## config.mk

```make
export PLATFORM = asap7
export DESIGN_NAME = vga_level_meter
export DESIGN_NICKNAME = d
export VERILOG_FILES = /design/src/rtl/vga_pkg.sv /design/src/rtl/vga_timing.sv /design/src/rtl/vga_level_meter.sv
export SDC_FILE = /design/constraint.sdc
export NUM_CORES = 1
export LEC_CHECK = 0
export BUFFER_PORTS_ARGS = -buffer_cell BUFx2_ASAP7_75t_R
export CORE_MARGIN = 1.5
export CORE_UTILIZATION = 56
export CORNER = BC
export CTS_CLUSTER_DIAMETER = 40
export DETAILED_ROUTE_END_ITERATION = 6
export PLACE_DENSITY = 0.75
export SYNTH_ARGS = -nofsm -noshare
export SYNTH_HDL_FRONTEND = slang
export SYNTH_SLANG_ARGS = --single-unit
```

## constraint.sdc

```tcl
# times in ps, capacitances in fF
create_clock -name clock -period 280 [get_ports clock]
set_input_delay 42 -clock clock [delete_from_list [all_inputs] [get_ports clock]]
set_output_delay 42 -clock clock [all_outputs]
set_load 1 [all_outputs]
```

## src/rtl/vga_pkg.sv

```systemverilog
// Shared VGA 640x480 timing constants and the packed colour type.
package vga_pkg;

  localparam int H_VIS  = 640;
  localparam int H_FP   = 16;
  localparam int H_SYNC = 96;
  localparam int H_TOT  = 800;
  localparam int V_VIS  = 480;
  localparam int V_FP   = 10;
  localparam int V_SYNC = 2;
  localparam int V_TOT  = 525;

  // Screen coordinates are 10 bits wide, enough for 800 columns and 525 lines.
  typedef logic [9:0] coord_t;

  // Two bits per colour component, packed {r,g,b} like the colour parameters.
  typedef struct packed {
    logic [1:0] r;
    logic [1:0] g;
    logic [1:0] b;
  } rgb_t;

endpackage

```

## src/rtl/vga_timing.sv

```systemverilog
// Pixel/line counters plus sync, visibility and frame-sample decodes.
// Sync and colour decodes are combinational here; the top registers them.
module vga_timing
  import vga_pkg::*;
#(
  parameter int HVIS  = H_VIS,
  parameter int HFP   = H_FP,
  parameter int HSYNC = H_SYNC,
  parameter int HTOT  = H_TOT,
  parameter int VVIS  = V_VIS,
  parameter int VFP   = V_FP,
  parameter int VSYNC = V_SYNC,
  parameter int VTOT  = V_TOT
) (
  input  logic   clock,
  input  logic   reset,
  input  logic   ena,
  output coord_t x,
  output coord_t y,
  output logic   hsync_n,
  output logic   vsync_n,
  output logic   visible,
  output logic   frame_sample
);

  // Advance x every enabled cycle; step y on the x wrap.
  // NOTE: registers use non-blocking assignments so every flop samples pre-edge values.
  always_ff @(posedge clock or posedge reset) begin
    if (reset) begin
      x <= '0;
      y <= '0;
    end else if (ena) begin
      if (x == coord_t'(HTOT - 1)) begin
        x <= '0;
        y <= (y == coord_t'(VTOT - 1)) ? '0 : y + 10'd1;
      end else begin
        x <= x + 10'd1;
      end
    end
  end

  // Decode syncs, the visible window and the once-per-frame level sample point.
  always_comb begin
    hsync_n      = !((x >= coord_t'(HVIS + HFP)) && (x <= coord_t'(HVIS + HFP + HSYNC - 1)));
    vsync_n      = !((y >= coord_t'(VVIS + VFP)) && (y <= coord_t'(VVIS + VFP + VSYNC - 1)));
    visible      = (x < coord_t'(HVIS)) && (y < coord_t'(VVIS));
    frame_sample = (x == '0) && (y == coord_t'(VVIS));
  end

endmodule

```

## src/rtl/vga_level_meter.sv

```systemverilog
// Level-meter renderer: NCH bars with peak-hold markers over a checker background.
// Levels are captured once per frame at the first blanked line so bars never tear.
module vga_level_meter
  import vga_pkg::*;
#(
  parameter int         NCH         = 4,
  parameter int         LW          = 4,
  parameter int         CHW         = 128,
  parameter int         SPACE       = 26,
  parameter int         HOLD_FRAMES = 30,
  parameter logic [5:0] BAR_COL     = 6'h3f,
  parameter logic [5:0] PEAK_COL    = 6'h30,
  parameter int         HVIS        = H_VIS,
  parameter int         HFP         = H_FP,
  parameter int         HSYNC       = H_SYNC,
  parameter int         HTOT        = H_TOT,
  parameter int         VVIS        = V_VIS,
  parameter int         VFP         = V_FP,
  parameter int         VSYNC       = V_SYNC,
  parameter int         VTOT        = V_TOT
) (
  input  logic              clock,
  input  logic              reset,
  input  logic              ena,
  input  logic [NCH*LW-1:0] lvl,
  input  logic              peak_clr,
  output logic              frame_tick,
  output logic              hsync,
  output logic              vsync,
  output logic [1:0]        r,
  output logic [1:0]        g,
  output logic [1:0]        b
);

  localparam int STEP = CHW >> LW;
  localparam int CMAX = (CHW > SPACE) ? CHW : SPACE;
  localparam int CW   = (CMAX > 2) ? $clog2(CMAX) : 1;
  localparam int SW   = (STEP > 1) ? $clog2(STEP) : 1;
  localparam int SEGW = $clog2(NCH + 1);
  localparam int HW   = $clog2(HOLD_FRAMES + 1);

  coord_t x, y;
  logic   hsync_n, vsync_n, visible, frame_sample;

  vga_timing #(
    .HVIS(HVIS), .HFP(HFP), .HSYNC(HSYNC), .HTOT(HTOT),
    .VVIS(VVIS), .VFP(VFP), .VSYNC(VSYNC), .VTOT(VTOT)
  ) u_timing (
    .clock       (clock),
    .reset       (reset),
    .ena         (ena),
    .x           (x),
    .y           (y),
    .hsync_n     (hsync_n),
    .vsync_n     (vsync_n),
    .visible     (visible),
    .frame_sample(frame_sample)
  );

  // Only y[6:1] feeds the background pattern.
  logic unused_y;
  assign unused_y = ^{y[9:7], y[0]};

  // Position of the current x within the gap/channel layout. cnt counts gap or
  // channel pixels, col is the level column (offset / STEP) kept by a sub-step counter.
  logic            in_ch;
  logic [CW-1:0]   cnt;
  logic [SEGW-1:0] seg;
  logic [SW-1:0]   sub;
  logic [LW-1:0]   col;

  // Walk gap -> channel -> gap along the line; everything restarts at x==0.
  always_ff @(posedge clock or posedge reset) begin
    if (reset) begin
      in_ch <= 1'b0;
      cnt   <= '0;
      seg   <= '0;
      sub   <= '0;
      col   <= '0;
    end else if (ena) begin
      if (x == coord_t'(HTOT - 1)) begin
        in_ch <= 1'b0;
        cnt   <= '0;
        seg   <= '0;
        sub   <= '0;
        col   <= '0;
      end else if (!in_ch) begin
        sub <= '0;
        col <= '0;
        if (cnt == CW'(SPACE - 1)) begin
          cnt   <= '0;
          in_ch <= (seg < SEGW'(NCH));
        end else begin
          cnt <= cnt + 1'b1;
        end
      end else begin
        if (cnt == CW'(CHW - 1)) begin
          cnt   <= '0;
          in_ch <= 1'b0;
          seg   <= seg + 1'b1;
        end else begin
          cnt <= cnt + 1'b1;
        end
        if (sub == SW'(STEP - 1)) begin
          sub <= '0;
          col <= col + 1'b1;
        end else begin
          sub <= sub + 1'b1;
        end
      end
    end
  end

  logic [LW-1:0] lvl_q [NCH];
  logic [LW-1:0] peak  [NCH];

  for (genvar k = 0; k < NCH; k++) begin : g_ch
    logic [LW-1:0] lvl_in;
    logic [LW-1:0] lvl_r;
    logic [LW-1:0] peak_r;
    logic [HW-1:0] hold_r;

    assign lvl_in   = lvl[k*LW +: LW];
    assign lvl_q[k] = lvl_r;
    assign peak[k]  = peak_r;

    // Capture the level at the sample point and run the peak hold/decay; clear wins.
    always_ff @(posedge clock or posedge reset) begin
      if (reset) begin
        lvl_r  <= '0;
        peak_r <= '0;
        hold_r <= '0;
      end else if (ena) begin
        if (frame_sample) lvl_r <= lvl_in;
        if (peak_clr) begin
          peak_r <= '0;
          hold_r <= '0;
        end else if (frame_sample) begin
          if (lvl_in >= peak_r) begin
            peak_r <= lvl_in;
            hold_r <= HW'(HOLD_FRAMES);
          end else if (hold_r != '0) begin
            hold_r <= hold_r - 1'b1;
          end else if (peak_r != '0) begin
            peak_r <= peak_r - 1'b1;
          end
        end
      end
    end
  end

  logic [LW-1:0] cur_lvl, cur_peak;
  logic [5:0]    bg;
  rgb_t          pix;

  // Select the active channel's level/peak and pick the pixel colour by priority.
  // NOTE: every always_comb output gets a default first so no latch is inferred.
  always_comb begin
    cur_lvl  = '0;
    cur_peak = '0;
    for (int k = 0; k < NCH; k++) begin
      if (seg == SEGW'(k)) begin
        cur_lvl  = lvl_q[k];
        cur_peak = peak[k];
      end
    end
    bg  = (x[6:1] ^ y[6:1]) & 6'b011000;
    pix = rgb_t'(bg);
    if (!visible) begin
      pix = '0;
    end else if (in_ch && (col < cur_lvl)) begin
      pix = rgb_t'(BAR_COL);
    end else if (in_ch && (cur_peak != '0) && (col == cur_peak - 1'b1) && (cur_peak > cur_lvl)) begin
      pix = rgb_t'(PEAK_COL);
    end
  end

  // Register all outputs so they trail the counters by exactly one enabled cycle.
  always_ff @(posedge clock or posedge reset) begin
    if (reset) begin
      hsync      <= 1'b1;
      vsync      <= 1'b1;
      r          <= '0;
      g          <= '0;
      b          <= '0;
      frame_tick <= 1'b0;
    end else if (ena) begin
      hsync      <= hsync_n;
      vsync      <= vsync_n;
      r          <= pix.r;
      g          <= pix.g;
      b          <= pix.b;
      frame_tick <= frame_sample;
    end
  end

endmodule
```

==> results summary, run 1 <==
For this run the aggregate overflow at the end of global routing stands at 0. The flow ran to the end, and the final reports show no timing, DRC or antenna violations. Detailed routing placed a total of 1000 um of wire on M3. The count of nets after finishing is 807.

The number of clock sinks came out at 97. The count of input and output buffers came out at 28. The max-slew violation count came out at 0. The ratio of final minimum period to clock period came out at 97.9%. The residual DRC count is 0. The type of destination of the critical path is a flop. DFFASRHQNx1_ASAP7_75t_R takes more of the synthesized area than any other cell.

The initial core utilization came out at between 50% and 60%. The row count came out at 47. The power per standard cell area is 16500 nW/um2. The maximum number of pins on one net before global-route repair is 41. The final number of setup-violating endpoints is 0.

For this run, the number of Yosys warnings is 1. The root buffer cell chosen for the clock tree is BUFx4_ASAP7_75t_R. The total routing resource utilization after global routing is 9.08%. The portion of synthesized cell area occupied by the leading cell type is roughly two fifths. Cells with a size suffix above 1 make up between 30% and 40% of the layout. Summed over all layers, the routed wires come to 1830 um.

Setup repair after global routing left no endpoint under its margin. The start-to-end type of the worst setup path is flop to flop. The die height is 15.8 um. For the worst setup path, the data arrival time is 314 ps. The static leakage is 0.0536 uW. The count of cells along the worst hold path came out at 2. The top flip-flop cell by instance count after synthesis is DFFASRHQNx1_ASAP7_75t_R. The largest voltage drop on the vdd net came out at 5350 uV.

The kind of start point of the critical path is a flop. The type of the tightest min-delay check is input pin to flop. For the worst-skew pair, the clock arrives at the later sink with an insertion delay of 50 ps.

The hold violation total from the final report was 0. The synthesized netlist contains 40 unique library cells. The setup slack of the critical path after layout is between 5 and 6 ps.

The number of register bits inferred by synthesis is 97. The pin slew with the least headroom to its limit came out at ~94 ps. The final setup skew came out at 4.23 ps. Max-cap violations in this run came to 0. The relative slew slack came out at 70.7%. The routed length on M2 came out at about 650 um.

OpenSTA, run right after detailed placement, puts the worst setup slack at 8.30 ps. At the end of the flow the core is filled with cells to 63.1%. From synthesis to final layout, the design area changed by 11.4%.

The die is around 16 um wide. The number of antenna repair diodes came out at 0. TritonCTS built the clock tree.

The required time of the worst setup path is 320 ps. The via count of the first global-routing pass came out at 6207. The H-tree was split into 3 levels.

The overall die area is 250 um2. After routing the design area is 102 um2. In this run, the number of DRC markers left after iteration 0 of detailed routing was 210. The via total after detailed routing is 6704. Counting flops with an async set or reset pin after synthesis yields a share of 100%. In this run the remaining antenna-violating nets after routing total 0. For the worst flop-to-flop path, the logic depth is 7. The half-perimeter wire length after detailed placement came out at 1370 um. The number of top-level pins came out at 29. The region available for standard cell placement spans between 150 and 200 um2. The mean post-synth cell area is between 0.1 and 0.15 um2. The clock transition time at the flip-flop clock pins of the worst setup and hold paths came out at 23 ps.

The maximum operating frequency came out at between 3000 and 4000 MHz. The routed via count divided by cell count is 7.57. The longest clock path from root to sink contains 2 buffers.

The number of buffers added to fix hold violations after cts is 0. The placed cell area is between 100 and 150 um2. By area the synthesized netlist is led by DFFASRHQNx1_ASAP7_75t_R, OA21x2_ASAP7_75t_R, NAND2x1_ASAP7_75t_R.

In the synthesized netlist, the number of instances is 667. Of all nets on the critical path, the largest fanout is 6. The final hold slack came out at 4.73 ps. The clock period minus worst slack came out at 274 ps. The fraction of the yosys area taken by sequential cells is 40.0%. The cell area after synthesis is 91.9 um2. The M4 layer wire length in the routed design is 143 um. The wire length of the first global-routing pass came out at roughly 3000 um. The wire length per cell is 2.06 um. At the end of routability-driven placement, the weighted congestion stood at 0.567. The number of CTS-inserted buffers came out at 9.

The total iterations of the first detailed-routing run came out at 4.
## worst max-delay path, cell delays in order, from the launching register on
cell                     delay, ps
DFFASRHQNx1_ASAP7_75t_R         49
OR4x1_ASAP7_75t_R               38
OR3x2_ASAP7_75t_R               33
OR2x2_ASAP7_75t_R               20
OR3x1_ASAP7_75t_R               28
OR4x2_ASAP7_75t_R               42
OR4x1_ASAP7_75t_R               28
XOR2x2_ASAP7_75t_R              25
## worst paths after layout
check	startpoint	endpoint	slack (ps)
worst max register to register	u_timing.x[3]$_DFFE_PP0P_	u_timing.y[8]$_DFFE_PP0P_	6
worst max-delay path	u_timing.x[3]$_DFFE_PP0P_	u_timing.y[8]$_DFFE_PP0P_	6
worst min register to register	g_ch[2].hold_r[3]$_DFFE_PP0P_	g_ch[2].hold_r[3]$_DFFE_PP0P_	41
min in group asynchronous	reset	g_ch[3].hold_r[3]$_DFFE_PP0P_	5
worst min-delay path	ena	cnt[3]$_DFFE_PP0P_	5
max in group asynchronous	reset	vsync$_DFFE_PP1P_	193
## repair_timing
action / CTS / global route
gates resized for setup: 0 / 0
setup endpoints to repair: 0 / 2
setup buffers: 0 / 1
## routing by layer
metal  up-vias  track usage [%]  part of all wire [%]
M7           -                0                     0
M2        3788             20.3                    35
M3         380             20.0                    55
M4          32             1.43                   7.8
M6           0                0                     0
M5           2             2.15                   1.9
M1        2502                -                     -
## through the flow
stage               total power (uW)  setup TNS [ps]  std cells
floorplan                       1260          -0.733        763
global placement                1330               0        869
detailed placement              1350               0        869
CTS                             1680               0        885
global route                    1740               0        886
finish                          1690               0        886
## placed cells by master, fill, tap and decap left out, types with 2 or more instances in the layout
cell type and count:
AOI22x1_ASAP7_75t_R 5, XNOR2x2_ASAP7_75t_R 6, OR3x1_ASAP7_75t_R 26, AO22x1_ASAP7_75t_R 7
AOI21x1_ASAP7_75t_R 17, INVx1_ASAP7_75t_R 57, AND4x1_ASAP7_75t_R 5, OA211x2_ASAP7_75t_R 12
OR2x2_ASAP7_75t_R 21, AO221x1_ASAP7_75t_R 4, NAND2x1_ASAP7_75t_R 46, BUFx6f_ASAP7_75t_R 3
OA21x2_ASAP7_75t_R 64, OAI22x1_ASAP7_75t_R 15, AO32x1_ASAP7_75t_R 11, INVx5_ASAP7_75t_R 2
AO21x1_ASAP7_75t_R 45, TIEHIx1_ASAP7_75t_R 97, BUFx3_ASAP7_75t_R 21, OA22x2_ASAP7_75t_R 5
XOR2x2_ASAP7_75t_R 14, AOI211x1_ASAP7_75t_R 2, BUFx12_ASAP7_75t_R 2, OAI21x1_ASAP7_75t_R 31
NAND3x1_ASAP7_75t_R 3, AND2x2_ASAP7_75t_R 41, NOR2x1_ASAP7_75t_R 19, AND5x1_ASAP7_75t_R 3
OA222x2_ASAP7_75t_R 3, DFFASRHQNx1_ASAP7_75t_R 97, AOI221x1_ASAP7_75t_R 2, OR4x1_ASAP7_75t_R 10
AND3x1_ASAP7_75t_R 41, BUFx2_ASAP7_75t_R 29, OR5x1_ASAP7_75t_R 6, INVx2_ASAP7_75t_R 2
BUFx4_ASAP7_75t_R 9
## cells in the mapped netlist (14+ instances only)
| cell | number |
|---|---|
| DFFASRHQNx1_ASAP7_75t_R | 97 |
| AND2x2_ASAP7_75t_R | 41 |
| NAND2x1_ASAP7_75t_R | 46 |
| OA21x2_ASAP7_75t_R | 64 |
| BUFx2_ASAP7_75t_R | 38 |
| OR3x1_ASAP7_75t_R | 26 |
| XOR2x2_ASAP7_75t_R | 14 |
| OR2x2_ASAP7_75t_R | 21 |
| AND3x1_ASAP7_75t_R | 41 |
| OAI22x1_ASAP7_75t_R | 15 |
| AO21x1_ASAP7_75t_R | 45 |
| NOR2x1_ASAP7_75t_R | 19 |
| OAI21x1_ASAP7_75t_R | 31 |
| INVx1_ASAP7_75t_R | 58 |
| AOI21x1_ASAP7_75t_R | 17 |
## power by group
group,leakage (uW),internal (uW),total (uW),switching (uW)
sequential,0.0111,541,660,118
clock,0.00159,155,343,187
combinational,0.0409,349,686,337
## state kept, by name, summed over array words and instances, names as in the netlist
signal and cells:
u_timing.y 10, cnt 7, u_timing.x 10, col 4
hsync 1, g_ch.lvl_r 16, sub 3, r 2
g_ch.peak_r 16, g_ch.hold_r 20, seg 3, frame_tick 1
g 2, in_ch 1, vsync 1
## cell families (layout without fill, tap and decap cells)
family / after synthesis / in the layout / share of synthesized area, %
XOR/XNOR: 20 / 20 / 3.49
AO/OA/AOI/OAI: 227 / 227 / 28.3
other: 1 / 97 / 0.0476
adder cells (fa/ha/maj): 1 / 1 / 0.143
buffers and inverters: 98 / 127 / 5.99
flip-flops: 97 / 97 / 40.0
AND/OR/NAND/NOR: 223 / 223 / 22.0
## cell type report
type | instances | area [um2]
Fill cell | 838 | 60.0
Multi-Input combinational cell | 471 | 49.6
Sequential cell | 97 | 36.8
Timing Repair Buffer | 52 | 4.32
Tie cell | 97 | 4.24
Tap cell | 94 | 2.74
Inverter | 59 | 2.61
Clock buffer | 13 | 1.63
Clock inverter | 3 | 0.525
Note: power is estimated with default switching activity, not from simulation.
==> run 2: changes to the inputs <==
Settings changed: ABC_AREA set to 1, CORE_UTILIZATION 56 to 57, PLACE_DENSITY 0.75 to 0.76.
==> run 2 against run 1 <==
Design area rose by 6.6%. Register-to-register slack improved by 2 ps. Sequential share of layout area fell by 2.2 points. Routed wire length fell by 0.38%. Worst hold slack improved by 0.12 ps. Clock skew rose by 0.40 ps. Cell count rose by 11%.
==> results summary, run 2 <==
More flip-flops sit in one register than any other, and that register is g_ch.hold_r. In the post-route analysis, the smallest setup slack over all paths is 7.37 ps. The final number of setup-violating endpoints came out at 0. The library cell occupying the most area in the post-synthesis netlist is DFFASRHQNx1_ASAP7_75t_R. The fraction of registers with async set or reset after synthesis is 100%. The worst setup path is captured at a flop.

The half-perimeter wire length after detailed placement is 1410 um. In this run the mean area of a mapped cell was around 0.13 um2. After detailed routing, the total wire length is 1820 um. The number of buffers added to fix hold violations after cts is 0. The static leakage is 0.0560 uW.

The cell count after synthesis came out at roughly 740. The worst slack after detailed placement is -4.44 ps. Across all layers, the routed design uses approximately 6800 vias. The maximum operating frequency is between 3000 and 4000 MHz. The tool flagged a number of max-cap violations equal to 0.

The overall overflow remaining after global route is 0. In the routed design, unresolved DRC markers number 0. In the layout the commonest cells are INVx1_ASAP7_75t_R, DFFASRHQNx1_ASAP7_75t_R, TIEHIx1_ASAP7_75t_R.

The ratio of final minimum period to clock period is a little over nine tenths. The relative slew slack is 67.2%. The number of antenna repair diodes came out at 0. The number of clock sinks came out at 97. Of the synthesized area, sequential elements account for between 30% and 40%. Leaving out fill and tap cells, the most frequent cell in the layout is INVx1_ASAP7_75t_R. The clock period minus worst slack came out at roughly 270 ps. The x dimension of the die is 16.1 um.

The cell area after synthesis is 97.9 um2. By area the synthesized netlist is led by DFFASRHQNx1_ASAP7_75t_R, AO21x1_ASAP7_75t_R, NOR2x1_ASAP7_75t_R. The critical path is of the flop to flop type. The total iterations of the first detailed-routing run came out at 4. The floorplan step defined a die boundary enclosing 259 um2. The number of register bits inferred by synthesis came out at 97. The top flip-flop cell by instance count after synthesis is DFFASRHQNx1_ASAP7_75t_R. After synthesis, the most frequently instantiated cells are INVx1_ASAP7_75t_R, DFFASRHQNx1_ASAP7_75t_R, AO21x1_ASAP7_75t_R, NOR2x1_ASAP7_75t_R, NAND2x1_ASAP7_75t_R. Entering global routing, the biggest net connects between 40 and 50 pins. The flow ran to the end, and the final reports show no timing, DRC or antenna violations.

Across the VDD grid, the largest voltage drop is 6120 uV. The final setup skew came out at about 4.6 ps. In this run, the number of DRC markers left after iteration 0 of detailed routing was about 170. In this run the worst hold path is classified as input pin to flop.

For the pin with the worst max-slew slack, the measured transition is 105 ps. The count of input and output buffers is 28. The highest net fanout along the worst path is 5.

The residual antenna-violating net count after detailed routing is 0. The number of top-level pins is 29. The depth of the CTS H-tree is 3.

The hold violation total from the final report came to 0. The total routing resource utilization after global routing came out at 8.60%. In this run, CTS created clock tree buffers numbering 9. The die height is around 16 um.

The row count is 48. The max-slew violation count came out at 0. The portion of synthesized cell area occupied by the leading cell type is 37.6%. The clock tree from TritonCTS is built.

The largest buffer count on any clock path came out at 2. The warning count from the yosys run came out at 1. The via count of the first global-routing pass was slightly above 6000. Clock-pin slew was measured on the worst setup and hold paths at approximately 22 ps. Of the cells placed in the final design, the portion with a size suffix greater than 1 is 21.6%. The arrival time of data at the critical path endpoint is approximately 300 ps.

The power per standard cell area is 21600 nW/um2. The wire length of the first global-routing pass is 2990 um. The root buffer cell chosen for the clock tree is BUFx4_ASAP7_75t_R.

For this configuration, the core starts out at a cell density of roughly 58%. The sum of internal, switching and leakage power is 2350 uW. From synthesis to final layout, the design area changed by 11.5%. The kind of start point of the critical path is a flop. The area of the core is 169 um2. The unique cell type count in the Yosys netlist is 43.

The number of flip-flops under the largest register name came out at 20. The later-pin clock latency in the skew report came out at 50 ps. By instance count, the leading cell after synthesis is INVx1_ASAP7_75t_R. The wire length per cell is 1.85 um. The count of nets after finishing is 903. The routed via count divided by cell count came out at 6.87. The largest registers in the layout are g_ch.hold_r (20), g_ch.lvl_r (16), g_ch.peak_r (16). At the worst endpoint, the required time is 315 ps. The final weighted congestion in routability-driven placement came out at 0.570.
## run 2: cell types whose count changed after synthesis, moves of 8 or more
cell,before,now
AO21x1_ASAP7_75t_R,45,92
OR3x1_ASAP7_75t_R,26,4
OR2x2_ASAP7_75t_R,21,5
AND3x1_ASAP7_75t_R,41,31
AND2x2_ASAP7_75t_R,41,9
INVx1_ASAP7_75t_R,58,102
OA211x2_ASAP7_75t_R,12,1
BUFx2_ASAP7_75t_R,38,19
OAI22x1_ASAP7_75t_R,15,7
NOR2x1_ASAP7_75t_R,19,89
OA21x2_ASAP7_75t_R,64,32
AOI21x1_ASAP7_75t_R,17,37
NOR2x2_ASAP7_75t_R,0,12
NAND2x1_ASAP7_75t_R,46,71
## run 2: repair_timing
item,in CTS,in global routing
setup buffers,2,5
gates resized for setup,0,1
setup endpoints to repair,2,4
pin swaps,1,1
## run 2: worst max-delay path, stage by stage (launching register included)
cell and delay [ps]:
DFFASRHQNx1_ASAP7_75t_R 53, NOR2x1_ASAP7_75t_R 20, AND3x2_ASAP7_75t_R 30, NAND2x2_ASAP7_75t_R 13
NOR2x2_ASAP7_75t_R 16, NOR2x2_ASAP7_75t_R 15, INVx1_ASAP7_75t_R 15, AO21x1_ASAP7_75t_R 16
NAND2x1_ASAP7_75t_R 11, INVx2_ASAP7_75t_R 12, AND3x1_ASAP7_75t_R 24, XOR2x2_ASAP7_75t_R 23
NOR2x1_ASAP7_75t_R 7
## run 2: area by class of cell
class | count | area [um2]
clock inverter | 4 | 0.306
sequential | 97 | 36.8
fill | 885 | 60.2
tap | 96 | 2.80
timing repair buffer | 60 | 4.96
multi-input combinational | 510 | 53.8
inverter | 108 | 4.87
tie | 97 | 4.24
clock buffer | 12 | 1.44
## run 2: metrics by stage
step	TNS, ps	instance area [um2]	utilization, %	hold WS [ps]	instances
3_5_place_dp	-7.20	107	63.0	41.9	961
5_1_grt	-0.134	109	64.5	2.52	984
3_3_place_gp	0	107	63.0	41.2	961
2_1_floorplan	0	102	-	39.1	840
4_1_cts	0	109	64.2	3.33	979
6_report	0	109	64.5	4.85	984
## run 2: worst paths after layout
kind | from | endpoint | slack [ps] | cells past startpoint
setup / recovery | u_timing.x[0]$_DFFE_PP0P_ | col[3]$_DFFE_PP0P_ | 7 | 12
hold / removal | lvl[7] | g_ch[1].lvl_r[3]$_DFFE_PP0P_ | 5 | 2
setup reg to reg | u_timing.x[0]$_DFFE_PP0P_ | col[3]$_DFFE_PP0P_ | 7 | 12
hold reg to reg | g[1]$_DFFE_PP0P_ | g[1]$_DFFE_PP0P_ | 42 | 1
max in group asynchronous | reset | col[3]$_DFFE_PP0P_ | 188 | 3
min in group asynchronous | reset | g_ch[1].peak_r[2]$_DFFE_PP0P_ | 12 | 2
## run 2: kinds of logic (layout without fill, tap and decap cells)
kind of cell,Yosys count,after routing,synth area share (%)
AO/OA/AOI/OAI,208,208,22.3
XOR/XNOR,31,31,5.09
adder cells (fa/ha/maj),5,5,0.670
buffers and inverters,136,184,7.45
flip-flops,97,97,37.6
other,1,97,0.0447
AND/OR/NAND/NOR,266,266,26.9
## run 2: metal layers
layer  part of all wire, %  track usage (%)  wire [um]
M4                     6.8             1.37        123
M2                      37             19.1        667
M6                       0                0          0
M5                     2.1             2.13         39
M3                      54             19.0        987
M7                       0                0          0
## run 2: power by group
part	internal [uW]	switching, uW	total [uW]
Combinational	584	643	1230
Sequential	639	174	813
Clock	133	179	312
Total	1360	997	2350
==> run 3: changes to the inputs <==
Settings changed: BUFFER_PORTS_ARGS -buffer_cell BUFx2_ASAP7_75t_R to -buffer_cell BUFx4_ASAP7_75t_R, SYNTH_HIERARCHICAL set to 1, SYNTH_MINIMUM_KEEP_SIZE set to 0.
==> run 3 against run 2 <==
Critical path depth decreased by 2. Highest routed layer unchanged. Largest power group unchanged. Area after synthesis up 7.1%. Largest cell class unchanged. First-iteration DRC count grew 17%. Cell count up 4.0%.
==> results summary, run 3 <==
The total overflow left after global routing is 0. The worst setup path is captured at a flop. For this run, the register share of the synthesized area comes to 35.1%. Of all cell types, the one taking the most synthesized area is DFFASRHQNx1_ASAP7_75t_R. Measured in cells, the most critical reg-to-reg path has a length of 10. In this run the vertical extent of the chip is about 17 um.

The critical path is of the flop to flop type. The largest voltage drop on the vdd net came out at 5770 uV. The total length of routed wires is 1860 um. The ratio of final minimum period to clock period came out at 95.7%. The residual DRC count came out at 0.

The final hold slack came out at ~9.5 ps. In this run the tool buffered the top-level ports with 28 buffer cells. The startpoint identified for the worst register-to-register timing path is u_timing/y[5]$_DFFE_PP0P_. From left edge to right edge, the die measures 16.6 um. Row generation in the floorplan step produced slightly below 50 rows. The static leakage is 0.0619 uW. Timing would allow up to about 3700 MHz. For this configuration, the core starts out at a cell density of 58.7%. Setup violations remaining at the end of the flow were counted as 0. The largest buffer count on any clock path is 2.

After the first detailed-routing iteration, the DRC count stood at 194. The via total after detailed routing is roughly 7000. The worst hold path terminates at g_ch[2].lvl_r[0]$_DFFE_PP0P_. By area the synthesized netlist is led by DFFASRHQNx1_ASAP7_75t_R, NAND2x1_ASAP7_75t_R, NOR2x1_ASAP7_75t_R. The residual antenna-violating net count after detailed routing is 0.

The clock arrives with 4.48 ps of skew. The hold violation total from the final report is 0. The relative slew slack came out at 58.2%. For flop-to-flop paths, the worst setup slack is about 12 ps.

The endpoint of the worst-slack reg-to-reg timing path is g_ch[2].peak_r[0]$_DFFE_PP0P_. Counting instances, the worst hold path has a depth of 2. The synthesis-to-finish area growth came out at 10.6%. The stage delay of the slowest cell on the critical path came out at 57 ps. Traced cell by cell, the critical path runs through INVx2, NAND3x1, INVx1, AND5x1, AND2x2, AO21x1, INVx1, AO21x1, NAND2x1, OA21x2. At the worst endpoint, the arrival time is around 300 ps. The number of CTS-inserted buffers came out at 9. The clock period minus worst slack is 268 ps. The utilization after layout came out at about two thirds.

The post-CTS setup repair buffer count is 0. Leaving out fill and tap cells, the most frequent cells in the layout are NAND2x1_ASAP7_75t_R, DFFASRHQNx1_ASAP7_75t_R, TIEHIx1_ASAP7_75t_R. The slowest stage cell on the critical path is DFFASRHQNx1_ASAP7_75t_R.

The depth of the CTS H-tree is 3. The area of the core came out at 179 um2. The via count of the first global-routing pass came to 6492. The maximum number of pins on one net before global-route repair came out at 36.

The half-perimeter wire length after detailed placement came out at 1480 um. The cell sitting at the root of the clock tree is a BUFx4_ASAP7_75t_R. The number of top-level pins is 29. The net count of the finished layout is 940. Setup repair after global routing left no endpoint under its margin.

The unique cell type count in the Yosys netlist came out at 41. The clock transition time at the flip-flop clock pins of the worst setup and hold paths came out at 22 ps. The max-slew violation count was 0. The tool flagged a number of max-cap violations equal to 0. The highest net fanout along the worst path came out at 8. Summed over its instances, the top area cell type makes up 35.1% of the synthesized netlist area.

The flow ran to the end, and the final reports show no timing, DRC or antenna violations. After synthesis, the mean cell area works out to 0.132 um2. The proportion of layout cells with a drive suffix above 1 came out at 25.0%. The cell count after synthesis came out at 795. For this run, asynchronously set or reset flops after synthesis account for between 90% and 100%. STA classifies the critical path startpoint as a flop.

The number of flip-flops under the largest register name is 20. At the pin with the least slew margin, the transition time is 134 ps. Ranked by flip-flop count, first place goes to g_ch.hold_r. The number of clock sinks came out at slightly below 100. The largest registers in the layout are g_ch.hold_r (20), g_ch.lvl_r (16), g_ch.peak_r (16). The start point of the worst min-delay path is lvl[8].

By count the netlist is led by NAND2x1_ASAP7_75t_R, DFFASRHQNx1_ASAP7_75t_R, NOR2x1_ASAP7_75t_R, INVx1_ASAP7_75t_R, AO21x1_ASAP7_75t_R. The total iterations of the first detailed-routing run came out at 4. Yosys printed 33 warnings. The later-pin clock latency in the skew report is 50 ps. The number of register bits inferred by synthesis is 97. The setup total negative slack is 0 ps. The overall die area came out at 274 um2. The number of buffers added to fix hold violations after cts is 0. The routed via count divided by cell count came out at 6.83. The clock tree from TritonCTS is built. The congestion estimate from routability-driven global placement came to about 0.55. Dividing total power by cell area gives a power density of 21100 nW/um2.

The wire length per cell is 1.82 um. The cell area after synthesis is about 100 um2. 0 antenna diodes ended up in the layout.

STA puts the critical path data required time at 316 ps. For this run, the leading register cell type out of synthesis is DFFASRHQNx1_ASAP7_75t_R. The most common cell in the synthesized netlist is NAND2x1_ASAP7_75t_R. The total routing resource utilization after global routing came out at 8.35%.

The library cell used most frequently in the layout, excluding fill and tap cells, is NAND2x1_ASAP7_75t_R. The wire length of the first global-routing pass came out at 3120 um. The tightest min-delay check is of the input pin to flop type.

Gates resized during post-CTS repair numbered 0.
## run 3: changes by cell type in the layout (fill, tap and decap cells not counted), moves of 11 or more
cell                 before  now
NAND2x1_ASAP7_75t_R      71  104
NAND2x2_ASAP7_75t_R       6   22
OAI21x1_ASAP7_75t_R      24   37
AND3x1_ASAP7_75t_R       30   19
BUFx2_ASAP7_75t_R        28    1
AO21x1_ASAP7_75t_R       92   71
INVx1_ASAP7_75t_R       101   89
BUFx4_ASAP7_75t_R         9   37
NOR3x1_ASAP7_75t_R        7   18
## run 3: metrics by stage
step                      setup WS [ps]  area [um2]  instances  power [uW]
final                              12.2         116       1023        2450
after global routing               4.10         116       1023        2540
after CTS                          13.5         116       1023        2460
after detailed placement           18.4         114       1007        2120
after global placement             23.4         114       1007        2090
after floorplan                    8.99         109        890        1990
## run 3: report_power, final
part / internal, uW / leakage (uW) / total (uW) / switching (uW)
Sequential: 636 / 0.0114 / 808 / 172
Combinational: 571 / 0.0489 / 1300 / 725
Clock: 167 / 0.00164 / 347 / 180
Total: 1370 / 0.0619 / 2450 / 1080
## run 3: worst max-delay path by stage
stage	startpoint	to	slack (ps)
after floorplan	u_timing/y[7]$_DFFE_PP0P_	g_ch[0].hold_r[2]$_DFFE_PP0P_	9
after global placement	u_timing/y[5]$_DFFE_PP0P_	g_ch[0].hold_r[2]$_DFFE_PP0P_	23
after detailed placement	u_timing/y[5]$_DFFE_PP0P_	g_ch[2].peak_r[0]$_DFFE_PP0P_	18
after CTS	u_timing/y[5]$_DFFE_PP0P_	g_ch[2].peak_r[0]$_DFFE_PP0P_	13
after global routing	u_timing/y[5]$_DFFE_PP0P_	g_ch[2].peak_r[0]$_DFFE_PP0P_	4
final	u_timing/y[5]$_DFFE_PP0P_	g_ch[2].peak_r[0]$_DFFE_PP0P_	12
## run 3: layer usage
metal	routed length, um	vias up	global-route usage, %
M5	25	0	1.48
M4	131	24	1.44
M7	0	-	0
M6	0	0	0
M3	959	285	17.1
M1	-	2712	-
M2	747	3965	20.4
## run 3: cell type report
type | instances | area (um2)
repair buffers | 56 | 5.42
tie cells | 97 | 4.24
flip-flops and latches | 97 | 36.8
well taps | 98 | 2.86
inverters | 104 | 4.97
clock inverters | 2 | 0.190
fillers | 939 | 62.7
clock buffers | 14 | 1.81
multi-input cells | 555 | 59.6
## run 3: kinds of logic (layout without fill, tap and decap cells)
| family | count (synthesis) | in the layout | synth area share (%) |
|---|---|---|---|
| buffers and inverters | 141 | 176 | 7.94 |
| flip-flops | 97 | 97 | 35.1 |
| AND/OR/NAND/NOR | 319 | 319 | 31.3 |
| XOR/XNOR | 34 | 34 | 5.20 |
| other | 2 | 97 | 0.0834 |
| adder cells (fa/ha/maj) | 4 | 4 | 0.501 |
| AO/OA/AOI/OAI | 198 | 198 | 19.9 |
## run 3: critical path, delay by kind of cell (launching register included)
| kind | cells | cell delay [ps] |
|---|---|---|
| compound gates | 3 | 72 |
| buf+inv | 3 | 47 |
| flops | 1 | 57 |
| simple gates | 4 | 75 |
